--- src/rtl/encoder_input_filter_if.sv ---
// Encoder pin / filtered-output bundle between the pin pads and the quadrature decoder.
// The master drives the raw pins and err_clear; the slave returns the conditioned signals.
interface encoder_input_filter_if #(
    parameter int unsigned ERR_CNT_WIDTH = 16
);
    logic                     enc_a_raw;
    logic                     enc_b_raw;
    logic                     enc_i_raw;
    logic                     err_clear;
    logic                     enc_a;
    logic                     enc_b;
    logic                     enc_i;
    logic                     index_pulse;
    logic                     err_pulse;
    logic [ERR_CNT_WIDTH-1:0] err_count;

    modport master (
        output enc_a_raw, enc_b_raw, enc_i_raw, err_clear,
        input  enc_a, enc_b, enc_i, index_pulse, err_pulse, err_count
    );

    modport slave (
        input  enc_a_raw, enc_b_raw, enc_i_raw, err_clear,
        output enc_a, enc_b, enc_i, index_pulse, err_pulse, err_count
    );
endinterface

--- src/rtl/encoder_input_filter.sv ---
// Synchronises and glitch-filters raw encoder pins A/B/index, produces an index strobe,
// and flags/counts illegal quadrature transitions where A and B change on the same edge.
module encoder_input_filter #(
    parameter int unsigned SYNC_STAGES   = 2,
    parameter int unsigned FILTER_CYCLES = 4,
    parameter int unsigned ERR_CNT_WIDTH = 16
) (
    input  logic                    clk,
    input  logic                    reset,
    encoder_input_filter_if.slave   bus
);
    localparam int unsigned NCH   = 3;
    localparam int unsigned CNT_W = $clog2(FILTER_CYCLES + 1);
    localparam int unsigned CH_A  = 0;
    localparam int unsigned CH_B  = 1;
    localparam int unsigned CH_I  = 2;

    localparam logic [CNT_W-1:0]         CNT_LAST = CNT_W'(FILTER_CYCLES - 1);
    localparam logic [ERR_CNT_WIDTH-1:0] ERR_MAX  = '1;
    localparam logic [ERR_CNT_WIDTH-1:0] ERR_ONE  = ERR_CNT_WIDTH'(1);

    logic [NCH-1:0]           w_raw;
    logic [NCH-1:0]           w_sync_last;
    logic [NCH-1:0]           w_filt_nxt;
    logic [CNT_W-1:0]         w_cnt_nxt [NCH];
    logic                     w_illegal;
    logic [ERR_CNT_WIDTH-1:0] w_err_count_nxt;

    logic [SYNC_STAGES-1:0]   r_sync [NCH];
    logic [CNT_W-1:0]         r_cnt  [NCH];
    logic [NCH-1:0]           r_filt;
    logic                     r_index_pulse;
    logic                     r_err_pulse;
    logic [ERR_CNT_WIDTH-1:0] r_err_count;

    assign w_raw = {bus.enc_i_raw, bus.enc_b_raw, bus.enc_a_raw};

    // Per-channel filter: accept a new level only after FILTER_CYCLES consecutive disagreements.
    always_comb begin
        w_sync_last = '0;
        w_filt_nxt  = r_filt;
        for (int ch = 0; ch < NCH; ch++) begin
            w_cnt_nxt[ch]   = '0;
            w_sync_last[ch] = r_sync[ch][SYNC_STAGES-1];
            if (w_sync_last[ch] != r_filt[ch]) begin
                if (r_cnt[ch] == CNT_LAST) begin
                    w_filt_nxt[ch] = w_sync_last[ch];
                end else begin
                    w_cnt_nxt[ch] = r_cnt[ch] + CNT_W'(1);
                end
            end
        end
    end

    // Clear takes effect before the coincident event is counted.
    always_comb begin
        w_illegal       = (w_filt_nxt[CH_A] ^ r_filt[CH_A]) & (w_filt_nxt[CH_B] ^ r_filt[CH_B]);
        w_err_count_nxt = r_err_count;
        if (bus.err_clear) begin
            w_err_count_nxt = w_illegal ? ERR_ONE : '0;
        end else if (w_illegal && (r_err_count != ERR_MAX)) begin
            w_err_count_nxt = r_err_count + ERR_ONE;
        end
    end

    always_ff @(posedge clk) begin
        if (reset) begin
            for (int ch = 0; ch < NCH; ch++) begin
                r_sync[ch] <= '0;
                r_cnt[ch]  <= '0;
            end
            r_filt        <= '0;
            r_index_pulse <= 1'b0;
            r_err_pulse   <= 1'b0;
            r_err_count   <= '0;
        end else begin
            for (int ch = 0; ch < NCH; ch++) begin
                r_sync[ch] <= {r_sync[ch][SYNC_STAGES-2:0], w_raw[ch]};
                r_cnt[ch]  <= w_cnt_nxt[ch];
            end
            r_filt        <= w_filt_nxt;
            // Strobes are computed from the next filtered value so they align with it.
            r_index_pulse <= w_filt_nxt[CH_I] & ~r_filt[CH_I];
            r_err_pulse   <= w_illegal;
            r_err_count   <= w_err_count_nxt;
        end
    end

    assign bus.enc_a       = r_filt[CH_A];
    assign bus.enc_b       = r_filt[CH_B];
    assign bus.enc_i       = r_filt[CH_I];
    assign bus.index_pulse = r_index_pulse;
    assign bus.err_pulse   = r_err_pulse;
    assign bus.err_count   = r_err_count;

endmodule

--- src/flat_wrapper.sv ---
// flat-port wrapper written by rule: the top's interface ports become plain ports
module encoder_input_filter_flat 
#(
    parameter int unsigned SYNC_STAGES   = 2,
    parameter int unsigned FILTER_CYCLES = 4,
    parameter int unsigned ERR_CNT_WIDTH = 16
)
  (clk, reset, bus_enc_a_raw, bus_enc_b_raw, bus_enc_i_raw, bus_err_clear, bus_enc_a, bus_enc_b, bus_enc_i, bus_index_pulse, bus_err_pulse, bus_err_count);
  encoder_input_filter_if #(.ERR_CNT_WIDTH(ERR_CNT_WIDTH)) bus_i ();
  input  logic clk;
  input  logic reset;
  input wire logic [$bits(bus_i.enc_a_raw)-1:0] bus_enc_a_raw;
  input wire logic [$bits(bus_i.enc_b_raw)-1:0] bus_enc_b_raw;
  input wire logic [$bits(bus_i.enc_i_raw)-1:0] bus_enc_i_raw;
  input wire logic [$bits(bus_i.err_clear)-1:0] bus_err_clear;
  output wire logic [$bits(bus_i.enc_a)-1:0] bus_enc_a;
  output wire logic [$bits(bus_i.enc_b)-1:0] bus_enc_b;
  output wire logic [$bits(bus_i.enc_i)-1:0] bus_enc_i;
  output wire logic [$bits(bus_i.index_pulse)-1:0] bus_index_pulse;
  output wire logic [$bits(bus_i.err_pulse)-1:0] bus_err_pulse;
  output wire logic [$bits(bus_i.err_count)-1:0] bus_err_count;
  assign bus_i.enc_a_raw = bus_enc_a_raw;
  assign bus_i.enc_b_raw = bus_enc_b_raw;
  assign bus_i.enc_i_raw = bus_enc_i_raw;
  assign bus_i.err_clear = bus_err_clear;
  assign bus_enc_a = bus_i.enc_a;
  assign bus_enc_b = bus_i.enc_b;
  assign bus_enc_i = bus_i.enc_i;
  assign bus_index_pulse = bus_i.index_pulse;
  assign bus_err_pulse = bus_i.err_pulse;
  assign bus_err_count = bus_i.err_count;
  encoder_input_filter #(.SYNC_STAGES(SYNC_STAGES), .FILTER_CYCLES(FILTER_CYCLES), .ERR_CNT_WIDTH(ERR_CNT_WIDTH)) u_core (.clk(clk), .reset(reset), .bus(bus_i));
endmodule
--- config.mk ---
export PLATFORM = ihp-sg13g2
export DESIGN_NAME = encoder_input_filter_flat
export DESIGN_NICKNAME = d
export VERILOG_FILES = /design/src/rtl/encoder_input_filter_if.sv /design/src/rtl/encoder_input_filter.sv /design/src/flat_wrapper.sv
export SDC_FILE = /design/constraint.sdc
export NUM_CORES = 1
export LEC_CHECK = 0
export ABC_CLOCK_PERIOD_IN_PS = 1400
export BUFFER_PORTS_ARGS = -buffer_cell sg13g2_buf_2
export CORE_ASPECT_RATIO = 0.9
export CORE_MARGIN = 22
export CORE_UTILIZATION = 35
export CTS_BUF_LIST = sg13g2_buf_4 sg13g2_buf_8 sg13g2_buf_16
export CTS_CLUSTER_SIZE = 4
export DETAILED_ROUTE_END_ITERATION = 8
export PLACE_DENSITY_LB_ADDON = 0.2
export SYNTH_ARGS = -nofsm -noshare
export SYNTH_HDL_FRONTEND = slang
export SYNTH_SLANG_ARGS = --single-unit
export TNS_END_PERCENT = 50
--- constraint.sdc ---
create_clock -name clk -period 1.4 [get_ports clk]
set_input_delay 0.35 -clock clk [delete_from_list [all_inputs] [get_ports clk]]
set_output_delay 0.35 -clock clk [all_outputs]
set_load 0.005 [all_outputs]
--- ihp-sg13g2_excerpts/config.mk ---
# From ihp-sg13g2/config.mk (excerpt)
# A value set with ?= is a default, which the design's own settings replace.
export DONT_USE_CELLS += \
sg13g2_lgcp_1 \
sg13g2_sighold \
sg13g2_slgcp_1 \
sg13g2_dfrbp_2
export MIN_ROUTING_LAYER    ?= Metal2
export MAX_ROUTING_LAYER    ?= Metal5
--- ihp-sg13g2_excerpts/tech.lef ---
# From ihp-sg13g2/lef/sg13g2_tech.lef (excerpt)
LAYER Metal2
  TYPE ROUTING ;
  DIRECTION VERTICAL ;
  PITCH 0.48 ;
  WIDTH 0.20 ;
END Metal2
LAYER Metal3
  TYPE ROUTING ;
  DIRECTION HORIZONTAL ;
  PITCH 0.42 ;
  WIDTH 0.20 ;
END Metal3
LAYER Metal4
  TYPE ROUTING ;
  DIRECTION VERTICAL ;
  PITCH 0.48 ;
  WIDTH 0.20 ;
END Metal4
LAYER Metal5
  TYPE ROUTING ;
  DIRECTION HORIZONTAL ;
  PITCH 0.42 ;
  WIDTH 0.20 ;
END Metal5
# From ihp-sg13g2/lef/sg13g2_stdcell.lef (excerpt)
SITE CoreSite
  CLASS CORE ;
  SIZE 0.48 BY 3.78 ;
END CoreSite
--- ihp-sg13g2_excerpts/setRC.tcl ---
# From ihp-sg13g2/setRC.tcl (excerpt)
# kohm/um and pF/um, for estimates until the routed wires are extracted.
set_layer_rc -layer Metal2 -resistance 2.53519E-03 -capacitance 1.69121E-04
set_layer_rc -layer Metal3 -resistance 1.54329E-03 -capacitance 1.82832E-04
set_layer_rc -layer Metal4 -resistance 6.31424E-04 -capacitance 1.66454E-04
set_layer_rc -layer Metal5 -resistance 6.84051E-04 -capacitance 8.57431E-05
set_wire_rc -signal -resistance 2.07259E-03 -capacitance 1.73072E-04
set_wire_rc -clock -resistance 2.48603E-03 -capacitance 1.44812E-04
--- ihp-sg13g2_excerpts/cells.lib ---
/* Excerpt of the cell library that the flow read, with its values unchanged. It holds, for a
   selection of cell families, the type with the most instances after synthesis of run 1. Some cells
   of the worst setup path after layout of run 1 are included. Some of that path's arcs have their
   delay table, with only the index points near the path's slews and loads. Where several tables fit
   an arc's edges, the slowest sets its delay; tables that set no delay on this path are left out.
   The other tables are samples, cut to their first index points. Other cells, attributes and tables
   are omitted. */
/* ihp-sg13g2/lib/sg13g2_stdcell_typ_1p20V_25C.lib */
library (sg13g2_stdcell_typ_1p20V_25C) {
  delay_model : table_lookup;
  capacitive_load_unit (1,pf);
  leakage_power_unit : "1pW";
  time_unit : "1ns";
  voltage_unit : "1V";
  nom_temperature : 25;
  nom_voltage : 1.2;
  operating_conditions (sg13g2_stdcell_typ_1p20V_25C) {
    process : 1;
    temperature : 25;
    voltage : 1.2;
  }
  lu_table_template (TIMING_DELAY_7x7ds1) {
    variable_1 : input_net_transition;
    variable_2 : total_output_net_capacitance;
  }
  power_lut_template (passive_POWER_7x1ds1) {
    variable_1 : input_transition_time;
  }
  cell (sg13g2_buf_1) {
    area : 7.2576;
    pin (X) {
      direction : "output";
      function : "A";
      timing () {
        related_pin : "A";
        timing_sense : positive_unate;
        timing_type : combinational;
        cell_fall (TIMING_DELAY_7x7ds1) {
          index_1 ("0.0186, 0.0966");
          index_2 ("0.001, 0.0234");
          values ( \
            "0.0526983, 0.107891", \
            "0.0854813, 0.142136" \
          );
        }
      }
    }
    pin (A) {
      direction : "input";
      capacitance : 0.00226339;
    }
  }
  cell (sg13g2_dfrbpq_1) {
    area : 48.9888;
    cell_leakage_power : 510.516;
    pin (Q) {
      direction : "output";
      function : "IQ";
      timing () {
        related_pin : "CLK";
        timing_sense : non_unate;
        timing_type : rising_edge;
        cell_rise (TIMING_DELAY_7x7ds1) {
          index_1 ("0.0186, 0.0966");
          index_2 ("0.001, 0.0234, 0.039");
          values ( \
            "0.156312, 0.221556, 0.264872", \
            "0.193883, 0.259702, 0.303134" \
          );
        }
      }
    }
    pin (CLK) {
      direction : "input";
      capacitance : 0.00276968;
      internal_power () {
        rise_power (passive_POWER_7x1ds1) {
          index_1 ("0.0186, 0.0966, 0.174");
          values ( \
            "0.0110468, 0.0106605, 0.0106869" \
          );
        }
      }
    }
    pin (D) {
      direction : "input";
      capacitance : 0.00141962;
    }
    pin (RESET_B) {
      direction : "input";
      capacitance : 0.00508666;
    }
    ff (IQ,IQN) {
      clear : "RESET_B'";
      clocked_on : "CLK";
      next_state : "D";
    }
  }
  cell (sg13g2_nand2_1) {
    area : 7.2576;
    cell_leakage_power : 81.2456;
    pin (Y) {
      direction : "output";
      function : "!(A*B)";
    }
    pin (A) {
      direction : "input";
      capacitance : 0.00288593;
    }
    pin (B) {
      direction : "input";
      capacitance : 0.00297812;
    }
  }
  cell (sg13g2_nand3b_1) {
    area : 12.7008;
    pin (Y) {
      direction : "output";
      function : "!(!A_N*B*C)";
      timing () {
        related_pin : "B";
        timing_sense : negative_unate;
        timing_type : combinational;
        cell_fall (TIMING_DELAY_7x7ds1) {
          index_1 ("0.0186, 0.0966");
          index_2 ("0.001, 0.0234");
          values ( \
            "0.0562315, 0.19242", \
            "0.0810279, 0.225939" \
          );
        }
      }
    }
    pin (A_N) {
      direction : "input";
      capacitance : 0.00222256;
    }
    pin (B) {
      direction : "input";
      capacitance : 0.00297309;
    }
    pin (C) {
      direction : "input";
      capacitance : 0.00298984;
    }
  }
  cell (sg13g2_nor3_1) {
    area : 9.072;
    cell_leakage_power : 95.0841;
    pin (Y) {
      direction : "output";
      function : "!(A+B+C)";
    }
    pin (A) {
      direction : "input";
      capacitance : 0.00301098;
    }
    pin (B) {
      direction : "input";
      capacitance : 0.00302226;
    }
    pin (C) {
      direction : "input";
      capacitance : 0.00289876;
    }
  }
  cell (sg13g2_nor4_1) {
    area : 10.8864;
    pin (Y) {
      direction : "output";
      function : "!(A+B+C+D)";
      timing () {
        related_pin : "A";
        timing_sense : negative_unate;
        timing_type : combinational;
        cell_rise (TIMING_DELAY_7x7ds1) {
          index_1 ("0.0186, 0.0966");
          index_2 ("0.001, 0.0234, 0.039");
          values ( \
            "0.11587, 0.382602, 0.56597", \
            "0.141161, 0.408673, 0.592505" \
          );
        }
      }
    }
    pin (A) {
      direction : "input";
      capacitance : 0.00298675;
    }
    pin (B) {
      direction : "input";
      capacitance : 0.003003;
    }
    pin (C) {
      direction : "input";
      capacitance : 0.00297233;
    }
    pin (D) {
      direction : "input";
      capacitance : 0.00283259;
    }
  }
  cell (sg13g2_or4_2) {
    area : 16.3296;
    pin (X) {
      direction : "output";
      function : "(A+B+C+D)";
      timing () {
        related_pin : "A";
        timing_sense : positive_unate;
        timing_type : combinational;
        cell_fall (TIMING_DELAY_7x7ds1) {
          index_1 ("0.0966, 0.174");
          index_2 ("0.001, 0.0468, 0.078");
          values ( \
            "0.257882, 0.363022, 0.408834", \
            "0.277402, 0.382876, 0.428377" \
          );
        }
      }
    }
    pin (A) {
      direction : "input";
      capacitance : 0.00256792;
    }
    pin (B) {
      direction : "input";
      capacitance : 0.00249513;
    }
    pin (C) {
      direction : "input";
      capacitance : 0.0024635;
    }
    pin (D) {
      direction : "input";
      capacitance : 0.00237806;
    }
  }
  cell (sg13g2_xnor2_1) {
    area : 14.5152;
    pin (Y) {
      direction : "output";
      function : "!(A^B)";
      timing () {
        related_pin : "B";
        timing_sense : positive_unate;
        timing_type : combinational;
        when : "A";
        cell_rise (TIMING_DELAY_7x7ds1) {
          index_1 ("0.174, 0.3294");
          index_2 ("0.001, 0.0234, 0.039");
          values ( \
            "0.121679, 0.190904, 0.234317", \
            "0.151833, 0.223555, 0.266759" \
          );
        }
      }
    }
    pin (A) {
      direction : "input";
      capacitance : 0.00562179;
    }
    pin (B) {
      direction : "input";
      capacitance : 0.00508831;
    }
  }
}
After elaboration in Yosys (flattened, before gate mapping)
Memory sizes are Yosys's and may differ from the RTL's.
Index checks and enable logic that the tools add are counted.
Widths: inputs -> output; s select.
{ "word_totals": {"register_bits": 21, "ramBits": 15, "inputBits": 6, "mem_count": 2} }
{ "memory_table": {"columns": ["memory", "words", "width", "rd", "rd_clocked_by_memory_dff", "wr", "line", "source"], "rows": [
  ["u_core.r_cnt", 3, 3, 3, 0, 3, "encoder_input_filter.sv:30", "logic [CNT_W-1:0] r_cnt [NCH];"],
  ["u_core.r_sync", 3, 2, 3, 0, 3, "encoder_input_filter.sv:29", "logic [SYNC_STAGES-1:0] r_sync [NCH];"]
]} }
{ "classes": {"n_addsub": 4, "n_eq_ne": 7, "muxes": 24, "bitwise": 11, "n_reduce_logical": 2} }
{ "ops": {"columns": ["op", "n"], "rows": [
  ["$mux 16", 2],
  ["$mux 3", 9],
  ["$add 16x1->16 const B", 1],
  ["$ne 16x16->1 const B", 1],
  ["$mux 1", 10],
  ["$add 3x1->3 const B", 3],
  ["$eq 3x2->1 const B", 3],
  ["$mux 2", 3],
  ["$or 1x1->1", 6],
  ["$ne 1x1->1", 3],
  ["$and 1x1->1", 2],
  ["$reduce_bool 2->1", 1],
  ["$xor 1x1->1", 2],
  ["$logic_and 1x1->1", 1],
  ["$not 1->1", 1]
]} }

Depth between registers and ports, before layout
Gate-level depths: netlist of run 1.
An unclocked memory read counts as a cell.
{ "logic_depth": {"word_depth": 9, "depth_mapped": 6, "depth_no_buf": 5} }

Least setup slack after synthesis of run 1
Ideal clock, no wire load.
{ "synth_timing": {"path_type": "reg-to-reg", "from": "mem u_core.r_cnt[0][0] in the netlist's numbering", "to": "reg u_core.r_err_count[14] (netlist: u_core.bus.err_count[14])", "setup_ns": 0.138, "arrival_ns": 1.116, "required_time_ns": 1.262, "path_slack_ns": 0.146, "path_stages_with_launch": 7, "cell_sequence": "dfrbpq_1 > nand3b_1 > or4_2 > buf_8 > nor3_1 > nand2b_1 > a221oi_1"} }
{ "synth_lines": {"columns": ["element", "line", "source"], "rows": [
  ["from (decl)", "encoder_input_filter.sv:30", null],
  ["to (signal assigned)", "encoder_input_filter.sv:85", "r_err_count <= w_err_count_nxt;"],
  ["to (decl)", "encoder_input_filter.sv:34", "logic [ERR_CNT_WIDTH-1:0] r_err_count;"]
]} }

The excerpt's cells in the synthesized netlist of run 1
{ "synth_cells_by_type": {"columns": ["lib_cell", "n", "area_um2"], "rows": [
  ["dfrbpq_1", 36, 1763.6],
  ["nand2_1", 15, 108.9],
  ["nor3_1", 14, 127.0],
  ["xnor2_1", 9, 130.6],
  ["nor4_1", 5, 54.4],
  ["buf_1", 3, 21.8],
  ["or4_2", 2, 32.7],
  ["nand3b_1", 2, 25.4],
  ["other types (19)", 73, 709.4],
  ["all cells", 159, 2973.8]
]} }

Worst setup path after layout of run 1, arc by arc
Extracted parasitics: loads include the wires, and delays are computed at the effective capacitance, not at the whole load.
{ "layout_launch": {"path_type": "reg-to-reg", "launch_clock_arrival_ns": 0.2218} }
{ "layout_path_arcs": {"columns": ["lib_cell", "arc", "edges", "input_wire_delay_ns", "in_slew_ns", "output_load_pF", "cell_delay_ns"], "rows": [
  ["dfrbpq_1", "CLK->Q", "rise->rise", 0.0000, 0.0387, 0.0174, 0.2138],
  ["nand3b_1", "B->Y", "rise->fall", 0.0002, 0.0785, 0.0148, 0.1632],
  ["or4_2", "A->X", "fall->fall", 0.0001, 0.1463, 0.0279, 0.3320],
  ["buf_1", "A->X", "fall->fall", 0.0004, 0.0939, 0.0163, 0.1230],
  ["nor4_1", "A->Y", "fall->rise", 0.0001, 0.0599, 0.0064, 0.1937],
  ["xnor2_1", "B->Y", "rise->rise", 0.0000, 0.1847, 0.0034, 0.1312],
  ["nor2_1", "B->Y", "rise->fall", 0.0000, 0.0848, 0.0020, 0.0432]
]} }
{ "layout_path_end": {"arrival_ns": 1.4229, "required_time_ns": 1.5113, "path_slack_ns": 0.0884} }

==> out/results.ini, run 1 <==
[cells_and_area]
register_area_um2=1760
final_area_um2=3670
syn2layout_area_growth_pct=23.5
n_antenna_cell=0
final_cells=243
layout-drive-gt1-share=0.160
fin_util=0.455
fill_cells=486
multi_input_area_um2=1140
layout.nets=247

[synthesis]
yosysWarningCount=3
synth_comb_area_leader=simple AND/OR/NAND/NOR gates
netlist-cell-type-count=27
synth_compound_area_frac=0.0720
syn_inst=159
synth_common_cells=dfrbpq_1 (36), nand2_1 (15), nor3_1 (14)
yosys-top-cells-area=dfrbpq_1 (59%), xnor2_1 (4.4%), nor3_1 (4.3%), nand2_1 (3.7%), o21ai_1 (3.7%)
yosysTopAreaCell=dfrbpq_1
syn_area_per_cell_um2=18.7
synth_xor_area_frac=0.0488
synthSimpleGateAreaFrac=0.248
yosysMostFrequentCell=dfrbpq_1
seq_area_frac_synth=0.593
synth.area.mux_share=0.0128
synth_top_area_frac=0.593
ys_ff_latch=36
netlist_area_um2=2970
synth-main-ff-cell=dfrbpq_1

[placed_design]
gp_congestion=0.503
hpwlAfterDp_um=3850
detailed_place.area_um2=3520
dp_slack_ns=0.0896
placedCellCount=230
port_buffers=26

[global_routing]
grt_pass1_wl_um=7790
globalRouteTotalUtil=0.0390
antenna_found_initial=0
overflow=0
grt_max_degree=9
grt_pass1_vias=1335

[routing]
drt_wl_total_um=4880
drt-wirelength-per-cell_um=20.1
dr.pass1.iters=4
wl_metal2_um=2580
vias=1240
dr_wl_metal3_um=2280
ant_nets=0
routed_via_density=5.10
drt_iter0_drc=40
dr_wl_metal4_um=22
remaining_drc_errors=0
highest_layer=Metal4

[sta]
setup_ws_ns=0.0884
layout_min_cycle_time_ns=1.31
setup_viol=0
fanout_violations=0
worst_hold_slack_ns=0.258
timing.final.crit_share=0.937
finClkSkew_ns=0.00245
finalMaxSlewViolations=0
worst_pin_slew_ns=0.211
fin_setup_tns_ns=0
slew_headroom=0.916
fmax_ghz=0.762
hold_violations=0
grt_setup_unrepaired=no

[worst_setup_path]
cp.required_ns=1.51
end_kind=register
crit_slowest_cell=or4_2
critPathLaunch=u_core.r_cnt[0][0]
cp_num_buf_inv=1
reg2reg_slack_ns=0.09
worstPathMaxFanout=7
cp.arrival_ns=1.42
r2r_start=u_core.r_cnt[0][0]
cp-start-kind=register
cp_top_family=simple AND/OR/NAND/NOR gates
critPathKind=register to register
worstPathCellList=nand3b_1 > or4_2 > buf_1 > nor4_1 > xnor2_1 > nor2_1
cpPeakStageDelay_ns=0.33

[cts]
cts_buffer_depth=2
cts_setup_buffers=0
clk_pin_slew_ns=0.04
cts_root_buf=buf_4
htreeDepth=3
cts_made_buffers=9
clock_latency_ns=0.22
cts.sinks=36
cts_tree=built
ctsHoldBuffers=0
post_cts_resized=0

[power]
vdd_drop_max_mv=2.98
switching_share=0.138
p_clk_frac=0.250
combinationalPowerShare=0.020
p_int_mw=1.66
leakage_nw=286
powerDensity_nw_per_um2=523
total_power_mw=1.92
seq_power_share=0.730
p_sw_mw=0.266

[job]
cap_violations=0

[floorplanning]
die_area_um2=18600
num_rows=22
ios=27
die_h_um=131
nWellTaps=0
die_w_um=141
core_area_um2=8060
start_util=0.369

[worst_hold_path]
hold_path_class=register to register
hp-start=u_core.r_sync[0][0]

[run_status]
status=completed

-- flip-flops by register name (all words and copies together), names as in the netlist --
| signal | flops |
|---|---|
| u_core.r_sync | 6 |
| u_core.bus.err_count | 16 |
| u_core.r_filt | 3 |
| u_core.bus.index_pulse | 1 |
| u_core.bus.err_pulse | 1 |
| u_core.r_cnt | 9 |
-- cell usage in the layout (no fill, tap or decap) --
cell,synthesis,routed
nor4_1,5,5
or2_1,2,2
buf_1,3,14
mux2_1,1,1
xor2_1,1,1
a221oi_1,1,1
buf_4,0,9
nand2b_1,4,4
mux2_2,1,1
and4_2,1,1
or4_2,2,2
o21ai_1,12,12
nor2b_1,10,10
xnor2_1,9,9
or3_1,5,5
and4_1,1,1
nand3b_1,2,2
nand3_1,4,4
nand2_1,15,15
dfrbpq_1,36,36
nor3_1,14,14
nor2_1,11,11
and3_1,1,1
a21oi_1,10,10
nand4_1,2,2
buf_2,0,26
inv_1,4,8
tiehi,1,36
-- power by group through the flow --
stage	Clock, mW	Combinational (mW)	Sequential [mW]
after floorplan	0	0.0265	1.42
after global placement	0	0.0381	1.42
after detailed placement	0	0.0378	1.42
after CTS	0.502	0.0379	1.40
after global routing	0.540	0.0444	1.40
final	0.481	0.0383	1.40
-- routing by layer --
layer,track usage,vias to the layer above
Metal5,0,-
Metal1,-,714
Metal2,0.0946,518
Metal4,0,0
Metal3,0.0648,8
-- layout make-up --
cell class,instances,share of cell area
Tie cell,36,0.0711
Clock buffer,9,0.0356
Sequential cell,36,0.480
Timing Repair Buffer,40,0.0919
Multi-Input combinational cell,114,0.309
Inverter,4,0.00593
Clock inverter,4,0.00593
-- kinds of logic after synthesis --
| group | Yosys count |
|---|---|
| AOI/OAI and AO/OA | 23 |
| xor gates and xnor gates | 10 |
| buffers and inverters | 8 |
| DFF | 36 |
| muxes | 2 |
| other | 1 |
| and+or+nand+nor | 79 |
-- worst reg2reg max path, stage by stage, from the launching register on --
cell and delay (ns):
dfrbpq_1 0.21, nand3b_1 0.16, or4_2 0.33, buf_1 0.12
nor4_1 0.19, xnor2_1 0.13, nor2_1 0.04
-- worst paths after layout --
path | endpoint | depth (start not counted)
setup / recovery | u_core.bus.err_count[8] | 6
hold / removal | u_core.r_sync[0][1] | 1
setup reg to reg | u_core.bus.err_count[8] | 6
hold reg to reg | u_core.r_sync[0][1] | 1
(Power assumes the default switching activity.)
==> run 2, diff against run 1 <==
--- a/config.mk
+++ b/config.mk
@@ -6,9 +6,8 @@
 export NUM_CORES = 1
 export LEC_CHECK = 0
 export ABC_CLOCK_PERIOD_IN_PS = 1400
-export BUFFER_PORTS_ARGS = -buffer_cell sg13g2_buf_2
+export BUFFER_PORTS_ARGS = -buffer_cell sg13g2_buf_1
 export CORE_ASPECT_RATIO = 0.9
-export CORE_MARGIN = 22
 export CORE_UTILIZATION = 35
 export CTS_BUF_LIST = sg13g2_buf_4 sg13g2_buf_8 sg13g2_buf_16
 export CTS_CLUSTER_SIZE = 4
==> out/results.ini, run 2 (same netlist as run 1, synthesis figures left out) <==
[cells_and_area]
fill_cells=487  ; +0.21%
syn2layout_area_growth_pct=22.6
layout.nets=249  ; +0.81%
layout-drive-gt1-share=0.0571  ; -0.103
mostFrequentLayoutCells=buf_1 (41), dfrbpq_1 (36), tiehi (36)
final_common_cell=buf_1
final_area_um2=3650  ; -0.69%
n_antenna_cell=0  ; unchanged
largest_reg_flops=16  ; unchanged

[cts]
cts_root_buf=buf_4
cts.sinks=36  ; unchanged
cts_tree=built
cts_buffer_depth=2  ; unchanged
ctsHoldBuffers=0  ; unchanged
clk_pin_slew_ns=0.04  ; about the same
cts_made_buffers=9  ; unchanged
clock_latency_ns=0.23  ; about the same
htreeDepth=3  ; unchanged

[sta]
finalMaxSlewViolations=0  ; unchanged
slew_headroom=0.893  ; -0.0231
fin_setup_tns_ns=0  ; unchanged
grt_setup_unrepaired=yes
setup_viol=0  ; unchanged
hold_violations=0  ; unchanged
worst_pin_slew_ns=0.269  ; +0.0579 ns
finClkSkew_ns=0.00278  ; +0.000323 ns
layout_min_cycle_time_ns=1.30  ; -0.0157 ns
fmax_ghz=0.772  ; +1.2%
timing.final.crit_share=0.926  ; -0.0112
fanout_violations=0  ; unchanged

[worst_setup_path]
r2r_end=u_core.bus.err_count[8]
critPathLaunch=u_core.r_cnt[0][0]
cpPeakStageDelay_ns=0.32  ; about the same
cp.required_ns=1.51  ; about the same
cp.arrival_ns=1.41  ; about the same
worstPathCellList=nand3b_1 > or4_2 > buf_1 > nor4_1 > xnor2_1 > nor2_1
end_kind=register
crit_slowest_cell=or4_2
worstPathMaxFanout=6  ; -1
cp-start-kind=register
reg2reg_slack_ns=0.10  ; +0.02 ns
r2r_start=u_core.r_cnt[0][0]
critPathKind=register to register
reg2reg_depth=6  ; unchanged

[floorplanning]
num_rows=22  ; unchanged
die_w_um=132  ; -6.4%
die_area_um2=16200  ; -13%
start_util=0.371  ; +0.00183
ios=27  ; unchanged
nWellTaps=0  ; unchanged
die_h_um=122  ; -6.8%
core_area_um2=8020  ; -0.49%

[power]
leakage_nw=284  ; -0.92%
vdd_drop_max_mv=2.90  ; -2.8%
powerDensity_nw_per_um2=528  ; +0.90%

[placed_design]
hpwlAfterDp_um=3560  ; -7.5%
detailed_place.area_um2=3480  ; -1.1%
gp_congestion=0.465  ; -7.6%
port_buffers=26  ; unchanged

[global_routing]
grt_pass1_wl_um=7760  ; -0.37%
antenna_found_initial=0  ; unchanged
globalRouteTotalUtil=0.0438  ; +0.00477
overflow=0  ; unchanged
grt_pass1_vias=1345  ; +0.75%
grt_max_degree=9  ; unchanged

[routing]
dr.pass1.iters=4  ; unchanged
ant_nets=0  ; unchanged
remaining_drc_errors=0  ; unchanged
drt-wirelength-per-cell_um=19.1  ; -5.0%
drt_iter0_drc=65  ; +63%
drt_wl_total_um=4680  ; -4.3%
routed_via_density=5.16  ; +1.1%
vias=1264  ; +1.9%

[worst_hold_path]
hp-start=u_core.r_sync[0][4]
min_to=u_core.r_sync[0][5]
holdPathStages=1  ; unchanged
hold_path_class=register to register

[run_status]
status=completed

[job]
cap_violations=0  ; unchanged

-- run 2: changes by cell type in the layout (fill, tap and decap cells not counted), sizes merged --
| cell | change |
|---|---|
| buf | +2 |
-- run 2: power breakdown --
group | internal (mW) | switching (mW) | total (mW)
clock | 0.244 | 0.243 | 0.487
combinational | 0.0115 | 0.0253 | 0.0369
sequential | 1.40 | 0.00327 | 1.40
-- run 2: metrics by stage --
stage | cells | util | total power, mW | setup slack [ns] | hold slack [ns]
2_1_floorplan | 194 | - | 1.44 | 0.146 | 0.246
3_3_place_gp | 231 | 0.434 | 1.46 | 0.0784 | 0.248
3_5_place_dp | 231 | 0.434 | 1.46 | 0.0797 | 0.251
4_1_cts | 244 | 0.453 | 1.95 | 0.0744 | 0.251
5_1_grt | 245 | 0.455 | 2.00 | -0.00263 | 0.237
6_report | 245 | 0.455 | 1.93 | 0.104 | 0.260
-- run 2: worst max-delay path by stage --
| stage | endpoint | slack, ns | depth (start not counted) |
|---|---|---|---|
| 6_report | u_core.bus.err_count[8] | 0.10 | 6 |
| 5_1_grt | u_core.bus.err_count[1] | -0.003 | 8 |
| 4_1_cts | u_core.bus.err_count[8] | 0.07 | 6 |
| 3_5_place_dp | u_core.bus.err_count[8] | 0.08 | 6 |
| 3_3_place_gp | u_core.bus.err_count[8] | 0.08 | 6 |
| 2_1_floorplan | u_core.bus.err_count[14] | 0.15 | 6 |
-- run 2: area by class of cell --
cell class / instances / area, um2 / area share
clock inverter: 4 / 21.8 / 0.00597
clock buffer: 9 / 131 / 0.0358
multi-input combinational: 114 / 1140 / 0.311
tie: 36 / 261 / 0.0716
sequential: 36 / 1760 / 0.484
timing repair buffer: 42 / 312 / 0.0856
inverter: 4 / 21.8 / 0.00597
-- run 2: metal layers --
metal   track usage  vias up  wire length, um
Metal5            0        -                0
Metal4     0.000284        0               35
Metal3       0.0728       12             2080
Metal2        0.106      533             2560
Metal1            -      719                -
-- run 2: worst max-delay path: cells and delay by family (launching register included) --
family	cells	cell delay, ns
flops	1	0.21
xor+xnor	1	0.13
simple gates	4	0.71
buf+inv	1	0.12
-- run 2: what timing repair did --
item,CTS,global route
gates resized for setup,0,0
setup buffers,0,1
setup endpoints to repair,0,7
==> run 3, diff against run 2 <==
--- a/config.mk
+++ b/config.mk
@@ -8,7 +8,7 @@
 export ABC_CLOCK_PERIOD_IN_PS = 1400
 export BUFFER_PORTS_ARGS = -buffer_cell sg13g2_buf_1
 export CORE_ASPECT_RATIO = 0.9
-export CORE_UTILIZATION = 35
+export CORE_UTILIZATION = 55
 export CTS_BUF_LIST = sg13g2_buf_4 sg13g2_buf_8 sg13g2_buf_16
 export CTS_CLUSTER_SIZE = 4
 export DETAILED_ROUTE_END_ITERATION = 8
==> out/results.ini, run 3 (same netlist as run 1, synthesis figures left out) <==
[floorplanning]
start_util=0.569  ; +0.198
num_rows=18  ; -18%
die_area_um2=11800  ; -27%
nWellTaps=0  ; unchanged
die_h_um=105  ; -14%
ios=27  ; unchanged
core_area_um2=5230  ; -35%
die_w_um=113  ; -15%

[placed_design]
detailed_place.area_um2=3450  ; -0.83%
hpwlAfterDp_um=3720  ; +4.4%
port_buffers=26  ; unchanged
gp_congestion=0.488  ; +5.0%

[cells_and_area]
fill_cells=250  ; -49%
mostFrequentLayoutCells=buf_1 (49), tiehi (36), dfrbpq_1 (35)
n_antenna_cell=0  ; unchanged
final_area_um2=3690  ; +1.2%
final_common_cell=buf_1
layout-drive-gt1-share=0.0556  ; -0.00159
layout.nets=256  ; +2.8%
largest_reg_flops=16  ; unchanged
register_area_um2=1770  ; +0.10%
syn2layout_area_growth_pct=24.2
multi_input_area_um2=1140  ; unchanged

[worst_setup_path]
cpPeakStageDelay_ns=0.22  ; -0.10 ns
cp_common_cell=buf_1
worstPathCellList=nand3b_1 > buf_1 > nor4_1 > buf_1 > o21ai_1 > buf_1 > or3_1 > a21oi_1
crit_slowest_cell=dfrbpq_1
end_kind=register
worstPathMaxFanout=6  ; unchanged
endpoint=u_core.bus.err_count[1]
cp_num_buf_inv=3  ; +2
r2r_start=u_core.r_cnt[0][0]
reg2reg_depth=8  ; +2
critPathLaunch=u_core.r_cnt[0][0]
cp.arrival_ns=1.40  ; about the same
cp.required_ns=1.48  ; -0.03 ns
cp-start-kind=register
crit_cells=8  ; +2
critPathKind=register to register
reg2reg_slack_ns=0.09  ; -0.02 ns
r2r_end=u_core.bus.err_count[1]
cp_top_family=simple AND/OR/NAND/NOR gates

[power]
p_sw_mw=0.257  ; -5.2%
p_clk_frac=0.246  ; -0.007
seq_power_share=0.733  ; +0.005
total_power_mw=1.91  ; -0.60%
vdd_drop_max_mv=3.08  ; +6.4%
p_int_mw=1.66  ; +0.16%
combinationalPowerShare=0.021  ; +0.002
powerDensity_nw_per_um2=519  ; -1.8%
switching_share=0.135  ; -0.00648
leakage_nw=110  ; -61%

[routing]
ant_nets=0  ; unchanged
remaining_drc_errors=0  ; unchanged
drt_iter0_drc=65  ; unchanged
vias=1314  ; +4.0%
dr.pass1.iters=5  ; +1
drt-wirelength-per-cell_um=19.3  ; +1.4%
drt_wl_total_um=4880  ; +4.3%
routed_via_density=5.21  ; +1.1%

[sta]
worst_pin_slew_ns=0.261  ; -0.00811 ns
fanout_violations=0  ; unchanged
timing.final.crit_share=0.937  ; +0.0116
fin_setup_tns_ns=0  ; unchanged
finClkSkew_ns=0.00702  ; +0.00424 ns
finalMaxSlewViolations=0  ; unchanged
worst_hold_slack_ns=0.267  ; +0.00692 ns
setup_viol=0  ; unchanged
slew_headroom=0.896  ; +0.00323
hold_violations=0  ; unchanged
fmax_ghz=0.762  ; -1.2%
layout_min_cycle_time_ns=1.31  ; +0.0162 ns

[global_routing]
globalRouteTotalUtil=0.0585  ; +0.0147
grt_pass1_wl_um=7600  ; -2.1%
antenna_found_initial=0  ; unchanged
grt_pass1_vias=1295  ; -3.7%
grt_max_degree=9  ; unchanged
overflow=0  ; unchanged

[cts]
cts_made_buffers=9  ; unchanged
cts_buffer_depth=2  ; unchanged
cts_tree=built
clk_pin_slew_ns=0.04  ; about the same
clock_latency_ns=0.22  ; about the same
htreeDepth=3  ; unchanged
cts_root_buf=buf_4
cts.sinks=36  ; unchanged

[job]
cap_violations=0  ; unchanged

[worst_hold_path]
hold_path_class=register to register
holdPathStages=1  ; unchanged

[run_status]
status=completed

==> run 3: cell count changes in the layout (fill, tap and decap cells not counted) <==
cell / previous run / this run
dfrbpq_2: 0 / 1
buf_4: 10 / 9
dfrbpq_1: 36 / 35
buf_1: 41 / 49
==> run 3: metal layers <==
metal	routed length (um)	vias up	GRT usage
Metal3	2040	23	0.0892
Metal1	-	734	-
Metal2	2670	557	0.153
Metal4	170	0	0
Metal5	0	-	0
==> run 3: worst min path at each step <==
stage,startpoint,end
after floorplan,u_core.r_sync[0][0],u_core.r_sync[0][1]
after CTS,u_core.r_sync[0][2],u_core.r_sync[0][3]
after global routing,bus_enc_b_raw,u_core.r_sync[0][2]
after global placement,u_core.r_sync[0][0],u_core.r_sync[0][1]
final,u_core.r_sync[0][4],u_core.r_sync[0][5]
after detailed placement,u_core.r_sync[0][2],u_core.r_sync[0][3]
==> run 3: stage by stage <==
step | util | instances | worst slack, ns
6_report | 0.707 | 252 | 0.0879
5_1_grt | 0.707 | 252 | -0.0116
4_1_cts | 0.690 | 240 | 0.0440
3_5_place_dp | 0.660 | 227 | 0.0694
3_3_place_gp | 0.660 | 227 | 0.130
2_1_floorplan | - | 194 | 0.146
==> run 3: area by class of cell <==
type                    count  share of cell area
flip-flops and latches     36               0.478
repair buffers             49              0.0963
clock inverters             4             0.00590
tie cells                  36              0.0708
clock buffers               9              0.0354
inverters                   4             0.00590
multi-input cells         114               0.308
==> run 3: power groups by stage <==
stage	Combinational, mW	Sequential [mW]	Clock, mW
5_1_grt	0.0468	1.40	0.535
4_1_cts	0.0367	1.40	0.488
2_1_floorplan	0.0265	1.42	0
6_report	0.0408	1.40	0.471
3_5_place_dp	0.0365	1.42	0
3_3_place_gp	0.0354	1.42	0
==> run 3: worst register-to-register path, stage by stage (launching register included) <==
cell      delay [ns]
dfrbpq_1        0.22
nand3b_1        0.14
buf_1           0.10
nor4_1          0.14
buf_1           0.13
o21ai_1         0.08
buf_1           0.14
or3_1           0.16
a21oi_1         0.08
==> run 3: timing repair <==
action / CTS / global route
endpoints found under the hold margin: 0 / 0
endpoints found under the setup margin: 0 / 11
resized for setup: 0 / 1
hold buffers: 0 / 0
setup buffers: 0 / 12
